[config.mk]
export PLATFORM = ihp-sg13g2
export DESIGN_NAME = imem_loader
export DESIGN_NICKNAME = d
export VERILOG_FILES = /design/src/rtl/imem_loader_pkg.sv /design/src/rtl/imem_loader_byte_assembler.sv /design/src/rtl/imem_loader.sv
export SDC_FILE = /design/constraint.sdc
export NUM_CORES = 1
export LEC_CHECK = 0
export BUFFER_PORTS_ARGS = -buffer_cell sg13g2_buf_1
export CORE_ASPECT_RATIO = 0.9
export CORE_MARGIN = 25
export CORE_UTILIZATION = 57
export DETAILED_ROUTE_END_ITERATION = 12
export GPL_ROUTABILITY_DRIVEN = 0
export GPL_TIMING_DRIVEN = 0
export PLACE_DENSITY = 0.89
export SYNTH_ARGS = -nofsm -noshare
export SYNTH_HDL_FRONTEND = slang
export SYNTH_SLANG_ARGS = --single-unit
[constraint.sdc]
create_clock -name i_clk -period 1.8 [get_ports i_clk]
set_input_delay 0.18 -clock i_clk [delete_from_list [all_inputs] [get_ports i_clk]]
set_output_delay 0.18 -clock i_clk [all_outputs]
set_load 0.01 [all_outputs]
[src/rtl/imem_loader_pkg.sv]
// Shared types and widths for the boot-time program loader.
package imem_loader_pkg;

    localparam int CNT_W          = 16;
    localparam int WORD_W         = 32;
    localparam int BYTE_W         = 8;
    localparam int BYTES_PER_WORD = 4;
    localparam int IDX_W          = 2;

    typedef enum logic [2:0] {
        ST_HDR_HI,
        ST_HDR_LO,
        ST_DATA,
        ST_CSUM,
        ST_DONE,
        ST_ERROR
    } loader_state_t;

    function automatic logic [BYTE_W-1:0] csum_update(
        input logic [BYTE_W-1:0] acc,
        input logic [BYTE_W-1:0] b
    );
        return acc ^ b;
    endfunction

endpackage

[src/rtl/imem_loader_byte_assembler.sv]
// Packs big-endian stream bytes into 32-bit words; word_done pulses the cycle
// after the fourth byte of a word has been shifted in.
module byte_assembler
    import imem_loader_pkg::*;
(
    input  logic              clk,
    input  logic              rst_n,
    input  logic              clear,
    input  logic              shift_en,
    input  logic [BYTE_W-1:0] byte_in,
    output logic [WORD_W-1:0] word,
    output logic              word_done,
    output logic [IDX_W-1:0]  byte_idx
);

    always_ff @(posedge clk or negedge rst_n) begin
        if (!rst_n) begin
            word      <= '0;
            word_done <= 1'b0;
            byte_idx  <= '0;
        end else begin
            word_done <= 1'b0;
            if (clear) begin
                byte_idx <= '0;
            end else if (shift_en) begin
                word      <= {word[WORD_W-BYTE_W-1:0], byte_in};
                byte_idx  <= byte_idx + IDX_W'(1);
                word_done <= (byte_idx == IDX_W'(BYTES_PER_WORD - 1));
            end
        end
    end

endmodule

[src/rtl/imem_loader.sv]
// Framed byte-stream program loader: writes words to program memory, checks
// the XOR checksum and only then releases the core from reset.
module imem_loader
    import imem_loader_pkg::*;
#(
    parameter int DEPTH  = 1024,
    parameter int ADDR_W = 10
) (
    input  logic              i_clk,
    input  logic              i_rst_n,
    input  logic              i_start,
    input  logic              i_byte_valid,
    input  logic [7:0]        i_byte,
    output logic              o_byte_ready,
    output logic              o_imem_we,
    output logic [ADDR_W-1:0] o_imem_addr,
    output logic [31:0]       o_imem_wdata,
    output logic              o_core_run,
    output logic              o_busy,
    output logic              o_error,
    output logic [15:0]       o_words_loaded
);

    loader_state_t     state;
    logic [CNT_W-1:0]  word_cnt;
    logic [CNT_W-1:0]  word_n;
    logic [BYTE_W-1:0] hdr_hi;
    logic [BYTE_W-1:0] csum_acc;
    logic [IDX_W-1:0]  byte_idx;
    logic [CNT_W-1:0]  hdr_n;
    logic              accept;
    logic              restart;
    logic              word_last;
    logic              oversize;

    assign accept    = i_byte_valid && o_byte_ready;
    assign restart   = i_start && (state == ST_DONE || state == ST_ERROR);
    assign word_last = (byte_idx == IDX_W'(BYTES_PER_WORD - 1));
    assign hdr_n     = {hdr_hi, i_byte};
    assign oversize  = ({{(32-CNT_W){1'b0}}, hdr_n} > DEPTH);

    assign o_words_loaded = word_cnt;

    byte_assembler u_asm (
        .clk       (i_clk),
        .rst_n     (i_rst_n),
        .clear     (restart),
        .shift_en  (accept && state == ST_DATA),
        .byte_in   (i_byte),
        .word      (o_imem_wdata),
        .word_done (o_imem_we),
        .byte_idx  (byte_idx)
    );

    // Header capture is pure data; it is always rewritten before it is used.
    always_ff @(posedge i_clk) begin
        if (accept && state == ST_HDR_HI) hdr_hi <= i_byte;
        if (accept && state == ST_HDR_LO) word_n <= hdr_n;
    end

    always_ff @(posedge i_clk or negedge i_rst_n) begin
        if (!i_rst_n) begin
            state        <= ST_HDR_HI;
            word_cnt     <= '0;
            csum_acc     <= '0;
            o_imem_addr  <= '0;
            o_core_run   <= 1'b0;
            o_error      <= 1'b0;
            o_byte_ready <= 1'b1;
            o_busy       <= 1'b1;
        end else begin
            case (state)
                ST_HDR_HI: begin
                    if (accept) begin
                        csum_acc <= csum_update(csum_acc, i_byte);
                        state    <= ST_HDR_LO;
                    end
                end
                ST_HDR_LO: begin
                    if (accept) begin
                        csum_acc <= csum_update(csum_acc, i_byte);
                        if (oversize) begin
                            state        <= ST_ERROR;
                            o_error      <= 1'b1;
                            o_byte_ready <= 1'b0;
                            o_busy       <= 1'b0;
                        end else if (hdr_n == '0) begin
                            state <= ST_CSUM;
                        end else begin
                            state <= ST_DATA;
                        end
                    end
                end
                ST_DATA: begin
                    if (accept) begin
                        csum_acc <= csum_update(csum_acc, i_byte);
                        if (word_last) begin
                            // Address is latched alongside the assembler's write pulse.
                            o_imem_addr <= word_cnt[ADDR_W-1:0];
                            word_cnt    <= word_cnt + CNT_W'(1);
                            if (word_cnt + CNT_W'(1) == word_n) state <= ST_CSUM;
                        end
                    end
                end
                ST_CSUM: begin
                    if (accept) begin
                        o_byte_ready <= 1'b0;
                        o_busy       <= 1'b0;
                        if (i_byte == csum_acc) begin
                            state      <= ST_DONE;
                            o_core_run <= 1'b1;
                        end else begin
                            state   <= ST_ERROR;
                            o_error <= 1'b1;
                        end
                    end
                end
                ST_DONE, ST_ERROR: begin
                    if (i_start) begin
                        state        <= ST_HDR_HI;
                        word_cnt     <= '0;
                        csum_acc     <= '0;
                        o_core_run   <= 1'b0;
                        o_error      <= 1'b0;
                        o_byte_ready <= 1'b1;
                        o_busy       <= 1'b1;
                    end
                end
                default: state <= ST_HDR_HI;
            endcase
        end
    end

endmodule

### After elaboration in Yosys (flattened, before gate mapping)

Cells that the tools add are included.

| word-level totals | value |
|---|---|
| word-level logic and storage cells | 95 |
| output and inout bits | 63 |
| register bits after elaboration | 99 |
| bits of input ports | 12 |

| operators by class | value |
|---|---|
| bitwise gates (word level) | 2 |
| equal/unequal tests | 19 |
| order comparisons | 1 |
| reduce and logical (&&, ||, !) cells | 23 |
| add/sub/neg operators | 2 |
| mux-type cells | 36 |

Operators with widths:

| kind | count |
|---|---|
| $mux 16 | 3 |
| $pmux 16 s2 | 1 |
| $mux 3 | 8 |
| $ne 2x2->1 const B | 9 |
| $add 16x1->16 const B | 1 |
| $eq 16x16->1 | 1 |
| $gt 16x11->1 const B | 1 |
| $logic_not 16->1 | 1 |
| $mux 8 | 2 |
| $pmux 8 s2 | 1 |
| $mux 1 | 15 |
| $pmux 3 s5 | 1 |
| $eq 8x8->1 | 1 |
| $reduce_and 4->1 | 2 |
| $reduce_bool 2->1 | 4 |
| $xor 8x8->8 | 1 |
| $reduce_and 7->1 | 1 |
| $eq 3x2->1 const B | 2 |
| $eq 3x3->1 const B | 2 |
| $pmux 1 s3 | 2 |
| $reduce_and 3->1 | 2 |
| $reduce_and 6->1 | 1 |
| $logic_and 1x1->1 | 5 |
| $reduce_and 5->1 | 1 |
| other kinds (13) | 15 |

### Longest topological paths before layout

Gate-level depths: netlist (run 1).

| depth | value |
|---|---|
| word-level depth | 6 |
| gate-level depth with buffers | 11 |
| depth with buffers taken out | 7 |

### Modules after synthesis

A second synthesis (run 1) with hierarchy kept.

| second synthesis, totals | value |
|---|---|
| cells, all modules | 450 |
| area, all modules | 8921.3 um2 |

Modules (own cells, without submodules):

| module | sequential area each (um2) | area an instance (um2) | cells each | times used |
|---|---|---|---|---|
| imem_loader | 3135.3 | 6372.1 | 371 | 1 |
| byte_assembler | 1714.6 | 2549.2 | 79 | 1 |

### Least setup slack after synthesis (run 1)

No wires, ideal clock.

| timing path | value |
|---|---|
| path type | reg2reg |
| start point | register word_cnt[0], in the netlist o_words_loaded[0] |
| end point | register state[0] |
| slack | 0.251 ns |
| arrival time | 1.422 ns |
| stages on the path, launching flop included | 10 |
| library setup time | 0.127 ns |
| data required time | 1.673 ns |
| buffers on the path | 2 |
| period minus slack after synthesis | 1.549 ns |
| cell sequence | dfrbpq_1 -> buf_8 -> nand4_1 -> buf_4 -> nor3_2 -> nand3_1 -> mux2_1 -> a21oi_1 -> or4_1 -> a22oi_1 |

| between the ends | value |
|---|---|
| cells in the longest elaborated chain, start to end | 4 |

RTL lines:

| element | RTL line | source |
|---|---|---|
| from (decl) | imem_loader.sv:25 | `logic [CNT_W-1:0] word_cnt;` |
| from (signal assigned) | imem_loader.sv:100 | `word_cnt <= word_cnt + CNT_W'(1);` |
| $add 16x1->16 | imem_loader.sv:101 | `if (word_cnt + CNT_W'(1) == word_n) state <= ST_CSUM;` |
| $eq 16x16->1 | imem_loader.sv:101 |  |
| $ne 2x1->1 (no line) | n/a |  |
| $reduce_and 7->1 (no line) | n/a |  |
| to (signal assigned) | imem_loader.sv:101 |  |
| to (signal assigned) | imem_loader.sv:110 | `state <= ST_DONE;` |
| to (signal assigned) | imem_loader.sv:113 | `state <= ST_ERROR;` |
| to (decl) | imem_loader.sv:24 | `loader_state_t state;` |

Every way passes these cells.
A chain may end at the register's enable or synchronous reset.

### Worst setup path in the final report (run 1)

Same ends and word-level chain as after synthesis.

==> results of run 1 <==
[per-layer routing]
layer   part of all wire (%)  vias to the layer above  track usage (%)
Metal2                    53                     1767             20.3
Metal4                   4.5                        3            0.322
Metal1                     -                     1930                -
Metal5                  0.22                        -                0
Metal3                    42                      107             11.4
[layout by cell type, fill, tap and decap left out, types with 2 or more instances in the layout]
cell,instances
sg13g2_mux2_1,65
sg13g2_tiehi,24
sg13g2_nand2b_1,15
sg13g2_nor2_1,32
sg13g2_buf_1,128
sg13g2_dfrbpq_1,98
sg13g2_nand3b_1,3
sg13g2_buf_4,10
sg13g2_o21ai_1,57
sg13g2_xnor2_1,17
sg13g2_or4_1,2
sg13g2_buf_8,22
sg13g2_nor2_2,2
sg13g2_xor2_1,6
sg13g2_nand4_1,7
sg13g2_a21o_1,3
sg13g2_nor2b_1,2
sg13g2_nor4_1,7
sg13g2_and2_1,5
sg13g2_buf_2,8
sg13g2_a22oi_1,2
sg13g2_nand3_1,12
sg13g2_inv_1,25
sg13g2_nor3_1,10
sg13g2_a21oi_1,18
sg13g2_and3_1,5
sg13g2_nand2_1,17
sg13g2_or2_1,3
[report_power, final]
group	internal [mW]	switching (mW)
clock	0.692	0.551
sequential	3.51	0.209
combinational	0.530	0.534
total	4.74	1.29
[cell type report]
type | instances | area [um2] | share of cell area, %
buffer | 40 | 415 | 4.04
clock buffer | 17 | 392 | 3.81
clock inverter | 13 | 70.8 | 0.688
inverter | 14 | 83.5 | 0.811
multi-input combinational | 295 | 3440 | 33.5
sequential | 99 | 4850 | 47.2
tie | 24 | 174 | 1.69
timing repair buffer | 111 | 858 | 8.34
[sequential cells by signal, summed over array words and instances, names as in the netlist, 2 cells and up]
register,flops
u_asm.word,32
o_words_loaded,16
word_n,16
o_imem_addr,10
csum_acc,8
hdr_hi,8
state,3
u_asm.byte_idx,2
[logic make-up after synthesis]
kind of cell,count (synthesis),share of synthesized area (%)
buffers and inverters,54,5.62
DFF,99,55.2
xor gates and xnor gates,23,3.80
and+or+nand+nor,125,12.8
muxes,66,13.9
other,1,0.0826
AOI/OAI and AO/OA,81,8.59
[worst register-to-register path, stage by stage (launching register included)]
cell	delay, ns
sg13g2_dfrbpq_2	0.20
sg13g2_buf_8	0.07
sg13g2_buf_4	0.10
sg13g2_nand4_1	0.11
sg13g2_buf_4	0.12
sg13g2_nor3_2	0.14
sg13g2_buf_8	0.12
sg13g2_nand3_1	0.14
sg13g2_mux2_1	0.18
sg13g2_a21oi_1	0.07
sg13g2_or4_1	0.23
sg13g2_a22oi_1	0.08
[timing repair]
item / CTS / global route
setup buffers: 2 / 12
pin swaps: 2 / 5
hold buffers: 0 / 0
gates resized for setup: 11 / 10
endpoints found under the setup margin: 31 / 23
hold endpoints to repair: 0 / 0
[final timing paths]
| kind | from | end | slack (ns) |
|---|---|---|---|
| setup / recovery | o_words_loaded[0] | state[0] | 0.11 |
| hold / removal | i_byte_valid | state[1] | 0.12 |
| setup reg to reg | o_words_loaded[0] | state[0] | 0.11 |
| hold reg to reg | o_imem_addr[9] | o_imem_addr[9] | 0.30 |
| max in group asynchronous | i_rst_n | o_words_loaded[0] | 0.92 |
| min in group asynchronous | i_rst_n | o_words_loaded[5] | 0.28 |
[through the flow]
stage | utilization, % | hold slack [ns] | TNS [ns] | power (mW)
6_report | 69.8 | 0.117 | 0 | 6.03
5_1_grt | 69.8 | 0.118 | 0 | 6.28
4_1_cts | 68.9 | 0.0885 | 0 | 6.01
3_5_place_dp | 65.4 | 0.288 | -5.64 | 4.77
3_3_place_gp | 63.9 | 0.271 | -25.28 | 4.67
2_1_floorplan | - | 0.273 | 0 | 4.46
==> impl_metrics.xml, run 1 <==
<?xml version="1.0" encoding="UTF-8"?>
<metrics>
  <group name="status">
    <metric name="status" unit="">finished, violations left</metric>
    <metric name="violations" unit="">max-fanout violations</metric>
  </group>
  <group name="cells_and_area">
    <metric name="finalNonFillerCells" unit="">613</metric>
    <metric name="n_antenna_cell" unit="">0</metric>
    <metric name="area_growth_syn_to_layout" unit="%">17.1</metric>
    <metric name="postLayoutCellArea" unit="mm2">0.0103</metric>
    <metric name="nNetsFinal" unit="">614</metric>
    <metric name="layout.filler_cells" unit="">641</metric>
    <metric name="post_route_cells_drive_above_1_share" unit="%">7.83</metric>
  </group>
  <group name="yosys">
    <metric name="synth.avg_cell_area" unit="um2">19.6</metric>
    <metric name="yosys.area.top_type_share" unit="%">55.2</metric>
    <metric name="synth_top_cells_by_area" unit="">sg13g2_dfrbpq_1 55%, sg13g2_mux2_1 13%, sg13g2_o21ai_1 5.9%, sg13g2_nor2_1 2.8%, sg13g2_xnor2_1 2.8%</metric>
    <metric name="netlist_area" unit="mm2">0.00878</metric>
    <metric name="yosys_warnings" unit="">1</metric>
    <metric name="synth_commonest_cells" unit="">99 x sg13g2_dfrbpq_1, 65 x sg13g2_mux2_1, 57 x sg13g2_o21ai_1</metric>
    <metric name="postSynth.topFlopCell" unit="">sg13g2_dfrbpq_1</metric>
    <metric name="synthMostInstantiatedCell" unit="">sg13g2_dfrbpq_1</metric>
    <metric name="yosys_register_bits" unit="">99</metric>
    <metric name="yosysSeqAreaShare" unit="%">55.2</metric>
    <metric name="synth.distinct_cells" unit="">32</metric>
    <metric name="post-synth-top-area-cell" unit="">sg13g2_dfrbpq_1</metric>
    <metric name="synthesis.instances" unit="">449</metric>
  </group>
  <group name="timing">
    <metric name="finalCriticalPeriod" unit="ns">1.69</metric>
    <metric name="finalCritPeriodShare" unit="%">93.6</metric>
    <metric name="timing.fmax" unit="MHz">593</metric>
    <metric name="timing.final.max_slew_violations" unit="">0</metric>
    <metric name="final_hold_violating_endpoints" unit="">0</metric>
    <metric name="worst_clock_skew" unit="ns">0.00582</metric>
    <metric name="setup-violations-final" unit="">0</metric>
    <metric name="drv_fanout" unit="">1</metric>
    <metric name="worstMarginPinSlew" unit="ns">0.334</metric>
    <metric name="slew_headroom" unit="%">86.7</metric>
    <metric name="grt_setup_unrepaired" unit="">no</metric>
    <metric name="timing.final.ws_setup" unit="ns">0.115</metric>
  </group>
  <group name="floorplanning">
    <metric name="number_of_ports_placed_on_the_die_boundary" unit="">75</metric>
    <metric name="placement_rows" unit="">30</metric>
    <metric name="die_w" unit="um">181</metric>
    <metric name="dieHeight" unit="um">168</metric>
    <metric name="floorplan.core_area" unit="mm2">0.0148</metric>
    <metric name="num_tap_cells" unit="">0</metric>
    <metric name="start_util" unit="%">59.5</metric>
    <metric name="die_area" unit="mm2">0.0303</metric>
  </group>
  <group name="setup_path">
    <metric name="crit_path_slowest_cell" unit="">sg13g2_or4_1</metric>
    <metric name="timing.critical_path.cells" unit="">buf_8 -&gt; buf_4 -&gt; nand4_1 -&gt; buf_4 -&gt; nor3_2 -&gt; buf_8 -&gt; nand3_1 -&gt; mux2_1 -&gt; a21oi_1 -&gt; or4_1 -&gt; a22oi_1</metric>
    <metric name="worstPathRequired" unit="ns">2.01</metric>
    <metric name="start_kind" unit="">register</metric>
    <metric name="timing.reg2reg.worst_path_depth" unit="">11</metric>
    <metric name="crit_path_max_incr_delay" unit="ns">0.23</metric>
    <metric name="type_of_destination_of_the_critical_path" unit="">register</metric>
    <metric name="timing.critical_path.max_delay_family" unit="">simple AND/OR/NAND/NOR gates</metric>
    <metric name="worst-setup-path-type" unit="">reg -&gt; reg</metric>
    <metric name="worstSetupPathDepth" unit="">11</metric>
    <metric name="cp.arrival" unit="ns">1.89</metric>
    <metric name="critical_path_peak_fanout" unit="">8</metric>
    <metric name="critical_path_buf_inv_count" unit="">4</metric>
  </group>
  <group name="routing">
    <metric name="firstDrtPassIters" unit="">4</metric>
    <metric name="via_count" unit="">3807</metric>
    <metric name="wl_per_cell" unit="um">28.3</metric>
    <metric name="post-route-drc-count" unit="">0</metric>
    <metric name="routed_via_density" unit="">6.21</metric>
    <metric name="detail-route-antenna-nets" unit="">0</metric>
    <metric name="wl" unit="um">17400</metric>
    <metric name="drt-initial-drc-count" unit="">369</metric>
    <metric name="metal4_wirelength" unit="um">784</metric>
    <metric name="wl_metal3" unit="um">7330</metric>
    <metric name="drt-metal2-wl" unit="um">9230</metric>
  </group>
  <group name="placed_design">
    <metric name="post_dp_cell_area" unit="mm2">0.00965</metric>
    <metric name="hpwl_after_detailed_placement" unit="um">13200</metric>
    <metric name="preCtsSetupSlack" unit="ns">-0.451</metric>
    <metric name="numPlacedInstances" unit="">569</metric>
    <metric name="port_buffers" unit="">66</metric>
  </group>
  <group name="power">
    <metric name="power_density" unit="mW/mm2">586</metric>
    <metric name="leakagePower" unit="nW">349</metric>
    <metric name="max-vdd-ir-drop" unit="V">0.00951</metric>
  </group>
  <group name="cts">
    <metric name="cts_inserted_buffers" unit="">17</metric>
    <metric name="cts_htree_levels" unit="">4</metric>
    <metric name="cts.sink_count" unit="">99</metric>
    <metric name="ctsLongestPathBuffers" unit="">2</metric>
    <metric name="worst_skew_pair.late_latency" unit="ns">0.34</metric>
    <metric name="cts_tree" unit="">done</metric>
    <metric name="cts-root-buf" unit="">sg13g2_buf_4</metric>
    <metric name="cts.clk_slew.worst_paths" unit="ns">0.04</metric>
  </group>
  <group name="global_routing">
    <metric name="pin_count_of_the_biggest_net_entering_global_routing" unit="">17</metric>
    <metric name="overflow" unit="">0</metric>
    <metric name="grt_first_pass_wirelength" unit="um">27000</metric>
    <metric name="grt_use_total" unit="%">7.74</metric>
    <metric name="grt_pass1_vias" unit="">3869</metric>
    <metric name="antenna_found_initial" unit="">0</metric>
  </group>
  <group name="run">
    <metric name="drv.max_cap_violation_count" unit="">0</metric>
  </group>
  <group name="worst_hold_path">
    <metric name="hold_path_depth" unit="">5</metric>
    <metric name="min_delay_worst_type" unit="">in -&gt; reg</metric>
  </group>
</metrics>
Note: power is estimated with default switching activity, not from simulation.
==> run 2, diff against run 1 <==
--- a/config.mk
+++ b/config.mk
@@ -5,14 +5,15 @@
 export SDC_FILE = /design/constraint.sdc
 export NUM_CORES = 1
 export LEC_CHECK = 0
-export BUFFER_PORTS_ARGS = -buffer_cell sg13g2_buf_1
 export CORE_ASPECT_RATIO = 0.9
 export CORE_MARGIN = 25
-export CORE_UTILIZATION = 57
+export CORE_UTILIZATION = 60
+export CTS_CLUSTER_DIAMETER = 40
 export DETAILED_ROUTE_END_ITERATION = 12
+export DONT_BUFFER_PORTS = 1
 export GPL_ROUTABILITY_DRIVEN = 0
 export GPL_TIMING_DRIVEN = 0
-export PLACE_DENSITY = 0.89
+export PLACE_DENSITY = 0.86
 export SYNTH_ARGS = -nofsm -noshare
 export SYNTH_HDL_FRONTEND = slang
 export SYNTH_SLANG_ARGS = --single-unit
==> run 2 against run 1 <==
The run still ends with max-fanout violations unresolved. Non-clock buffer count is 62 lower. Sequential power about the same. Total power decreased by 0.11%. Clock power about the same. Die area shrank 3.6%. Combinational power about the same. First-iteration DRC count is the same. Count of clock-buffer cells in the layout unchanged. Critical path depth up 1. Via count down 5.7%. Critical path type unchanged. Utilization is 1.8 points higher. Global-route usage fell by 0.22 points.
==> impl_metrics.xml, run 2 (same netlist as run 1, synthesis figures left out) <==
<?xml version="1.0" encoding="UTF-8"?>
<metrics>
  <group name="power">
    <metric name="leakagePower" unit="nW">318</metric>
    <metric name="cell_internal_pwr" unit="mW">4.73</metric>
    <metric name="p_sw_share" unit="%">21.4</metric>
    <metric name="power.clock.fraction" unit="%">20.4</metric>
    <metric name="fin_total_pwr" unit="mW">6.02</metric>
    <metric name="max-vdd-ir-drop" unit="V">0.00991</metric>
    <metric name="combPwrFrac" unit="%">17.5</metric>
    <metric name="power_density" unit="mW/mm2">606</metric>
    <metric name="net_switching_power" unit="mW">1.29</metric>
    <metric name="pwr-share-seq" unit="%">62.1</metric>
  </group>
  <group name="setup_path">
    <metric name="worst-setup-path-type" unit="">reg -&gt; reg</metric>
    <metric name="cp.arrival" unit="ns">1.93</metric>
    <metric name="worstPathRequired" unit="ns">2.00</metric>
    <metric name="type_of_destination_of_the_critical_path" unit="">register</metric>
    <metric name="start_kind" unit="">register</metric>
    <metric name="critical_path_peak_fanout" unit="">8</metric>
  </group>
  <group name="cells_and_area">
    <metric name="layout.cells.most_common_list" unit="">98 x sg13g2_dfrbpq_1, 65 x sg13g2_mux2_1, 57 x sg13g2_o21ai_1</metric>
    <metric name="nNetsFinal" unit="">552</metric>
    <metric name="post_route_cells_drive_above_1_share" unit="%">9.80</metric>
    <metric name="area_growth_syn_to_layout" unit="%">13.2</metric>
    <metric name="registers.top_by_ff_count" unit="">u_asm.word</metric>
    <metric name="layout_commonest_cell" unit="">sg13g2_dfrbpq_1</metric>
    <metric name="finalNonFillerCells" unit="">551</metric>
    <metric name="n_antenna_cell" unit="">0</metric>
    <metric name="layout.filler_cells" unit="">569</metric>
    <metric name="fin_util" unit="%">71.6</metric>
    <metric name="largest_register_ff_count" unit="">32</metric>
  </group>
  <group name="global_routing">
    <metric name="grt_metal4_use" unit="%">0.171</metric>
    <metric name="grt_pass1_vias" unit="">3520</metric>
    <metric name="pin_count_of_the_biggest_net_entering_global_routing" unit="">37</metric>
    <metric name="antenna_found_initial" unit="">0</metric>
    <metric name="grt_util_metal3" unit="%">11.3</metric>
    <metric name="overflow" unit="">0</metric>
    <metric name="top_usage_layer" unit="">Metal2</metric>
    <metric name="grt_first_pass_wirelength" unit="um">25000</metric>
    <metric name="grt_use_total" unit="%">7.52</metric>
    <metric name="grtUsagemetal2" unit="%">19.6</metric>
  </group>
  <group name="routing">
    <metric name="firstDrtPassIters" unit="">4</metric>
    <metric name="detail-route-antenna-nets" unit="">0</metric>
    <metric name="routed_via_density" unit="">6.52</metric>
    <metric name="wl_per_cell" unit="um">30.8</metric>
    <metric name="post-route-drc-count" unit="">0</metric>
    <metric name="via_count" unit="">3591</metric>
    <metric name="drt-initial-drc-count" unit="">369</metric>
    <metric name="wl" unit="um">17000</metric>
  </group>
  <group name="cts">
    <metric name="cts.sink_count" unit="">99</metric>
    <metric name="cts-root-buf" unit="">sg13g2_buf_4</metric>
    <metric name="worst_skew_pair.late_latency" unit="ns">0.33</metric>
    <metric name="cts_inserted_buffers" unit="">17</metric>
    <metric name="cts_htree_levels" unit="">4</metric>
    <metric name="cts.clk_slew.worst_paths" unit="ns">0.04</metric>
    <metric name="ctsLongestPathBuffers" unit="">2</metric>
    <metric name="cts_tree" unit="">done</metric>
  </group>
  <group name="timing">
    <metric name="worst_clock_skew" unit="ns">0.00807</metric>
    <metric name="finalHoldWorstSlack" unit="ns">0.0694</metric>
    <metric name="worstMarginPinSlew" unit="ns">0.654</metric>
    <metric name="timing.fmax" unit="MHz">580</metric>
    <metric name="finalCritPeriodShare" unit="%">95.7</metric>
    <metric name="drv_fanout" unit="">2</metric>
    <metric name="timing.final.max_slew_violations" unit="">0</metric>
    <metric name="slew_headroom" unit="%">73.9</metric>
    <metric name="final_hold_violating_endpoints" unit="">0</metric>
    <metric name="setup-violations-final" unit="">0</metric>
    <metric name="finalCriticalPeriod" unit="ns">1.72</metric>
    <metric name="timing.final.ws_setup" unit="ns">0.0769</metric>
  </group>
  <group name="floorplanning">
    <metric name="die_area" unit="mm2">0.0293</metric>
    <metric name="placement_rows" unit="">29</metric>
    <metric name="floorplan.core_area" unit="mm2">0.0139</metric>
    <metric name="start_util" unit="%">63.2</metric>
    <metric name="dieHeight" unit="um">165</metric>
    <metric name="number_of_ports_placed_on_the_die_boundary" unit="">75</metric>
    <metric name="num_tap_cells" unit="">0</metric>
    <metric name="die_w" unit="um">178</metric>
  </group>
  <group name="status">
    <metric name="status" unit="">finished, violations left</metric>
    <metric name="violations" unit="">max-fanout violations</metric>
  </group>
  <group name="placed_design">
    <metric name="preCtsSetupSlack" unit="ns">-0.410</metric>
    <metric name="numPlacedInstances" unit="">491</metric>
    <metric name="port_buffers" unit="">0</metric>
    <metric name="hpwl_after_detailed_placement" unit="um">12100</metric>
  </group>
  <group name="run">
    <metric name="drv.max_cap_violation_count" unit="">0</metric>
  </group>
  <group name="worst_hold_path">
    <metric name="min_delay_worst_type" unit="">in -&gt; reg</metric>
  </group>
</metrics>
## run 2: changes by cell type in the layout (fill, tap and decap cells not counted)
cell,before,now
sg13g2_nor4_1,7,6
sg13g2_nor2_2,2,1
sg13g2_nor2_1,32,33
sg13g2_buf_4,10,14
sg13g2_nor4_2,1,2
sg13g2_buf_1,128,53
sg13g2_buf_2,8,10
sg13g2_dlygate4sd3_1,0,7
## run 2: timing repair
action | CTS | global route
setup endpoints to repair | 33 | 25
hold buffers | 3 | 4
endpoints found under the hold margin | 30 | 7
pin swaps | 2 | 6
resized for setup | 12 | 16
setup buffers | 2 | 14
## run 2: final cells by class
cell class,instances,area (um2),area share (%)
Clock buffer,17,392,3.94
Timing Repair Buffer,49,503,5.05
Inverter,14,83.5,0.839
Multi-Input combinational cell,295,3450,34.7
Sequential cell,99,4850,48.8
Tie cell,24,174,1.75
Clock inverter,13,70.8,0.712
Buffer,40,417,4.20
## run 2: path summary, 6_finish.rpt
check | start | end | slack, ns | cells after the start
max | o_words_loaded[0] | state[0] | 0.08 | 12
min | i_start | state[0] | 0.07 | 3
max reg2reg | o_words_loaded[0] | state[0] | 0.08 | 12
min reg2reg | hdr_hi[0] | word_n[8] | 0.31 | 2
max in group asynchronous | i_rst_n | u_asm.word[28] | 0.85 | 1
min in group asynchronous | i_rst_n | csum_acc[6] | 0.39 | 1
## run 2: layer usage
metal / wire, um / up-vias
Metal5: 0 / -
Metal4: 800 / 0
Metal3: 7280 / 119
Metal2: 8900 / 1670
Metal1: - / 1802
## run 2: metrics by stage
stage | setup TNS [ns] | instance area (um2)
after floorplan | 0 | 8950
after global placement | 0 | 8950
final | 0 | 9940
after CTS | 0 | 9660
after detailed placement | -5.54 | 9090
after global routing | -0.0471 | 9940
## run 2: worst max-delay path, stage by stage (launching register included)
cell             delay (ns)
sg13g2_dfrbpq_2        0.21
sg13g2_buf_8           0.08
sg13g2_buf_4           0.10
sg13g2_nand4_1         0.11
sg13g2_buf_4           0.12
sg13g2_nor3_2          0.15
sg13g2_buf_8           0.12
sg13g2_nand3_1         0.08
sg13g2_buf_4           0.11
sg13g2_mux2_1          0.13
sg13g2_a21oi_1         0.07
sg13g2_or4_1           0.22
sg13g2_a22oi_1         0.09
## run 2: power groups by stage
stage               combinational, mW  clock [mW]  sequential, mW
finish                           1.05        1.23            3.74
global route                     1.16        1.32            3.77
CTS                             0.989        1.25            3.74
detailed placement              0.964           0            3.77
global placement                0.874           0            3.75
floorplan                       0.772           0            3.69
==> run 3, diff against run 2 <==
--- a/config.mk
+++ b/config.mk
@@ -5,6 +5,8 @@
 export SDC_FILE = /design/constraint.sdc
 export NUM_CORES = 1
 export LEC_CHECK = 0
+export ABC_AREA = 1
+export CAP_MARGIN = 20
 export CORE_ASPECT_RATIO = 0.9
 export CORE_MARGIN = 25
 export CORE_UTILIZATION = 60
@@ -13,7 +15,7 @@
 export DONT_BUFFER_PORTS = 1
 export GPL_ROUTABILITY_DRIVEN = 0
 export GPL_TIMING_DRIVEN = 0
-export PLACE_DENSITY = 0.86
+export PLACE_DENSITY = 0.87
 export SYNTH_ARGS = -nofsm -noshare
 export SYNTH_HDL_FRONTEND = slang
 export SYNTH_SLANG_ARGS = --single-unit
==> run 3 against run 2 <==
The run ends with max-fanout violations, negative setup slack unresolved. Sequential power is 20% higher. Sequential share of layout area up 2.6 points. Die area decreased by 3.6%. Cell count is 6.2% higher. Critical endpoint unchanged. Global-route usage is 0.21 points higher.
==> impl_metrics.xml, run 3 <==
<?xml version="1.0" encoding="UTF-8"?>
<metrics>
  <group name="status">
    <metric name="status" unit="">finished, violations left</metric>
    <metric name="violations" unit="">max-fanout violations, negative setup slack</metric>
  </group>
  <group name="worst_hold_path">
    <metric name="min_delay_worst_type" unit="">in -&gt; reg</metric>
  </group>
  <group name="cells_and_area">
    <metric name="layout.cells.most_common_list" unit="">96 x sg13g2_dfrbpq_1, 75 x sg13g2_nand2_1, 70 x sg13g2_inv_1</metric>
    <metric name="layout_commonest_cell" unit="">sg13g2_dfrbpq_1</metric>
    <metric name="post_route_cells_drive_above_1_share" unit="%">8.38</metric>
    <metric name="area_growth_syn_to_layout" unit="%">13.2</metric>
    <metric name="registers.top_by_ff_count" unit="">u_asm.word</metric>
    <metric name="nNetsFinal" unit="">586</metric>
    <metric name="largest_register_ff_count" unit="">32</metric>
    <metric name="n_antenna_cell" unit="">0</metric>
    <metric name="layout.filler_cells" unit="">575</metric>
  </group>
  <group name="floorplanning">
    <metric name="die_w" unit="um">174</metric>
    <metric name="placement_rows" unit="">29</metric>
    <metric name="floorplan.core_area" unit="mm2">0.0136</metric>
    <metric name="num_tap_cells" unit="">0</metric>
    <metric name="start_util" unit="%">61.5</metric>
    <metric name="die_area" unit="mm2">0.0282</metric>
    <metric name="number_of_ports_placed_on_the_die_boundary" unit="">75</metric>
    <metric name="dieHeight" unit="um">162</metric>
  </group>
  <group name="yosys">
    <metric name="synth_commonest_cells" unit="">99 x sg13g2_dfrbpq_1, 83 x sg13g2_nand2_1, 59 x sg13g2_inv_1</metric>
    <metric name="synth_top_cells_by_area" unit="">sg13g2_dfrbpq_1 58%, sg13g2_nand2_1 7.2%, sg13g2_mux2_1 5.9%, sg13g2_o21ai_1 5.2%, sg13g2_inv_1 3.8%</metric>
    <metric name="synthMostInstantiatedCell" unit="">sg13g2_dfrbpq_1</metric>
    <metric name="yosys.area.top_type_share" unit="%">58.1</metric>
    <metric name="netlist_area" unit="mm2">0.00834</metric>
    <metric name="yosys_register_bits" unit="">99</metric>
    <metric name="synth.avg_cell_area" unit="um2">17.3</metric>
    <metric name="postSynth.topFlopCell" unit="">sg13g2_dfrbpq_1</metric>
    <metric name="post-synth-top-area-cell" unit="">sg13g2_dfrbpq_1</metric>
    <metric name="yosys_warnings" unit="">1</metric>
    <metric name="yosysSeqAreaShare" unit="%">58.1</metric>
    <metric name="synthesis.instances" unit="">483</metric>
    <metric name="synth.distinct_cells" unit="">24</metric>
  </group>
  <group name="setup_path">
    <metric name="type_of_destination_of_the_critical_path" unit="">register</metric>
    <metric name="start_kind" unit="">register</metric>
    <metric name="worstPathRequired" unit="ns">2.01</metric>
    <metric name="cp.arrival" unit="ns">2.19</metric>
    <metric name="critical_path_peak_fanout" unit="">3</metric>
    <metric name="worst-setup-path-type" unit="">reg -&gt; reg</metric>
  </group>
  <group name="routing">
    <metric name="drt-initial-drc-count" unit="">236</metric>
    <metric name="via_count" unit="">3673</metric>
    <metric name="drt-metal2-wl" unit="um">8960</metric>
    <metric name="wl_metal3" unit="um">6830</metric>
    <metric name="wl" unit="um">16500</metric>
    <metric name="firstDrtPassIters" unit="">4</metric>
    <metric name="detail-route-antenna-nets" unit="">0</metric>
    <metric name="wl_per_cell" unit="um">28.2</metric>
    <metric name="metal4_wirelength" unit="um">718</metric>
    <metric name="post-route-drc-count" unit="">0</metric>
    <metric name="routed_via_density" unit="">6.28</metric>
    <metric name="highest-signal-layer" unit="">Metal5</metric>
  </group>
  <group name="timing">
    <metric name="finalCriticalPeriod" unit="ns">1.98</metric>
    <metric name="drv_fanout" unit="">1</metric>
    <metric name="setup-violations-final" unit="">1</metric>
    <metric name="timing.final.max_slew_violations" unit="">0</metric>
    <metric name="slew_headroom" unit="%">86.7</metric>
    <metric name="worstMarginPinSlew" unit="ns">0.333</metric>
    <metric name="final_hold_violating_endpoints" unit="">0</metric>
    <metric name="timing.final.ws_setup" unit="ns">-0.180</metric>
    <metric name="timing.fmax" unit="MHz">505</metric>
    <metric name="worst_clock_skew" unit="ns">0.0108</metric>
    <metric name="grt_setup_unrepaired" unit="">yes</metric>
    <metric name="finalCritPeriodShare" unit="%">110</metric>
  </group>
  <group name="cts">
    <metric name="cts-root-buf" unit="">sg13g2_buf_4</metric>
    <metric name="cts_htree_levels" unit="">4</metric>
    <metric name="worst_skew_pair.late_latency" unit="ns">0.34</metric>
    <metric name="ctsLongestPathBuffers" unit="">2</metric>
    <metric name="cts.clk_slew.worst_paths" unit="ns">0.04</metric>
    <metric name="cts_inserted_buffers" unit="">17</metric>
    <metric name="cts_tree" unit="">done</metric>
    <metric name="cts.sink_count" unit="">99</metric>
  </group>
  <group name="placed_design">
    <metric name="port_buffers" unit="">0</metric>
    <metric name="hpwl_after_detailed_placement" unit="um">11700</metric>
    <metric name="preCtsSetupSlack" unit="ns">-0.371</metric>
  </group>
  <group name="global_routing">
    <metric name="pin_count_of_the_biggest_net_entering_global_routing" unit="">51</metric>
    <metric name="overflow" unit="">0</metric>
    <metric name="grt_pass1_vias" unit="">3550</metric>
    <metric name="antenna_found_initial" unit="">0</metric>
    <metric name="grt_first_pass_wirelength" unit="um">24900</metric>
    <metric name="grt_use_total" unit="%">7.73</metric>
  </group>
  <group name="power">
    <metric name="fin_total_pwr" unit="mW">7.12</metric>
    <metric name="p_sw_share" unit="%">25.4</metric>
    <metric name="max-vdd-ir-drop" unit="V">0.00677</metric>
    <metric name="power_density" unit="mW/mm2">754</metric>
    <metric name="combPwrFrac" unit="%">19.9</metric>
    <metric name="pwr-share-seq" unit="%">62.7</metric>
    <metric name="leakagePower" unit="nW">323</metric>
    <metric name="cell_internal_pwr" unit="mW">5.31</metric>
    <metric name="net_switching_power" unit="mW">1.81</metric>
    <metric name="power.clock.fraction" unit="%">17.4</metric>
  </group>
  <group name="run">
    <metric name="drv.max_cap_violation_count" unit="">0</metric>
  </group>
</metrics>
-- run 3: cell types whose count changed after synthesis, moves of 9 or more --
cell / delta
sg13g2_nand3_1: +10
sg13g2_inv_1: +46
sg13g2_o21ai_1: -9
sg13g2_nand2b_1: -11
sg13g2_mux2_1: -38
sg13g2_nand2_1: +66
-- run 3: cells by family (layout without fill, tap and decap cells) --
| group | after synthesis | count (layout) | share of synthesized area, % |
|---|---|---|---|
| compound gates | 76 | 76 | 8.37 |
| xor+xnor | 23 | 23 | 4.00 |
| buf+inv | 80 | 159 | 6.22 |
| flops | 99 | 99 | 58.1 |
| mux | 27 | 27 | 5.87 |
| other cells | 1 | 24 | 0.0870 |
| simple gates | 177 | 177 | 17.3 |
-- run 3: power groups by stage --
stage	Clock, mW	Combinational [mW]	Sequential [mW]
after global placement	0	1.19	4.49
final	1.24	1.42	4.47
after CTS	1.26	1.36	4.49
after floorplan	0	1.02	4.35
after global routing	1.34	1.60	4.55
after detailed placement	0	1.29	4.52
-- run 3: area by class of cell --
| class | instances | area (um2) | share of cell area, % |
|---|---|---|---|
| plain buffers | 21 | 198 | 2.09 |
| clock buffers | 17 | 392 | 4.15 |
| clock inverters | 13 | 70.8 | 0.749 |
| inverters | 59 | 325 | 3.44 |
| multi-input cells | 303 | 3020 | 31.9 |
| flip-flops and latches | 99 | 4860 | 51.4 |
| tie cells | 24 | 174 | 1.84 |
| repair buffers | 49 | 417 | 4.42 |
-- run 3: path summary, 6_finish.rpt --
kind / from / endpoint / slack, ns / cells past startpoint
worst min-delay path: i_byte[3] / csum_acc[3] / 0.03 / 3
worst max register to register: o_words_loaded[0] / state[0] / -0.18 / 15
max in group asynchronous: i_rst_n / o_words_loaded[9] / 0.67 / 4
worst max-delay path: o_words_loaded[0] / state[0] / -0.18 / 15
min in group asynchronous: i_rst_n / u_asm.word[8] / 0.54 / 2
worst min register to register: hdr_hi[3] / hdr_hi[3] / 0.30 / 2
-- run 3: timing repair --
action,4_1_cts,5_1_grt
hold endpoints to repair,50,4
hold buffers,2,4
gates resized for setup,11,9
setup buffers,13,4
cloned,0,0
setup endpoints to repair,12,20
pin swaps,8,10
-- run 3: through the flow --
step | setup TNS (ns) | util [%] | hold WS, ns | instances | instance area (um2)
2_1_floorplan | 0 | - | 0.268 | 506 | 8510
3_3_place_gp | -0.970 | 62.7 | 0.279 | 506 | 8510
3_5_place_dp | -2.14 | 63.4 | 0.288 | 519 | 8610
4_1_cts | -0.163 | 68.0 | 0.00807 | 564 | 9230
5_1_grt | -0.355 | 69.6 | 0.0127 | 585 | 9450
6_report | -0.180 | 69.6 | 0.0321 | 585 | 9450
-- run 3: worst max-delay path, cell delays in order (launching register included) --
cell and delay (ns):
sg13g2_dfrbpq_2 0.22, sg13g2_buf_16 0.09, sg13g2_nand3_1 0.12, sg13g2_nor3_2 0.13
sg13g2_nand4_1 0.18, sg13g2_nor3_2 0.15, sg13g2_nand3_1 0.16, sg13g2_nor3_2 0.19
sg13g2_nand3_1 0.16, sg13g2_nand2_2 0.06, sg13g2_nand2_2 0.05, sg13g2_nand2_2 0.03
sg13g2_nand3_1 0.12, sg13g2_nand2_2 0.06, sg13g2_nand3_1 0.08, sg13g2_nand2_1 0.05
-- run 3: routing by layer --
layer,GRT usage [%],vias to the layer above
Metal1,-,1821
Metal2,20.8,1726
Metal3,11.2,124
Metal4,0.0797,2
Metal5,0,-
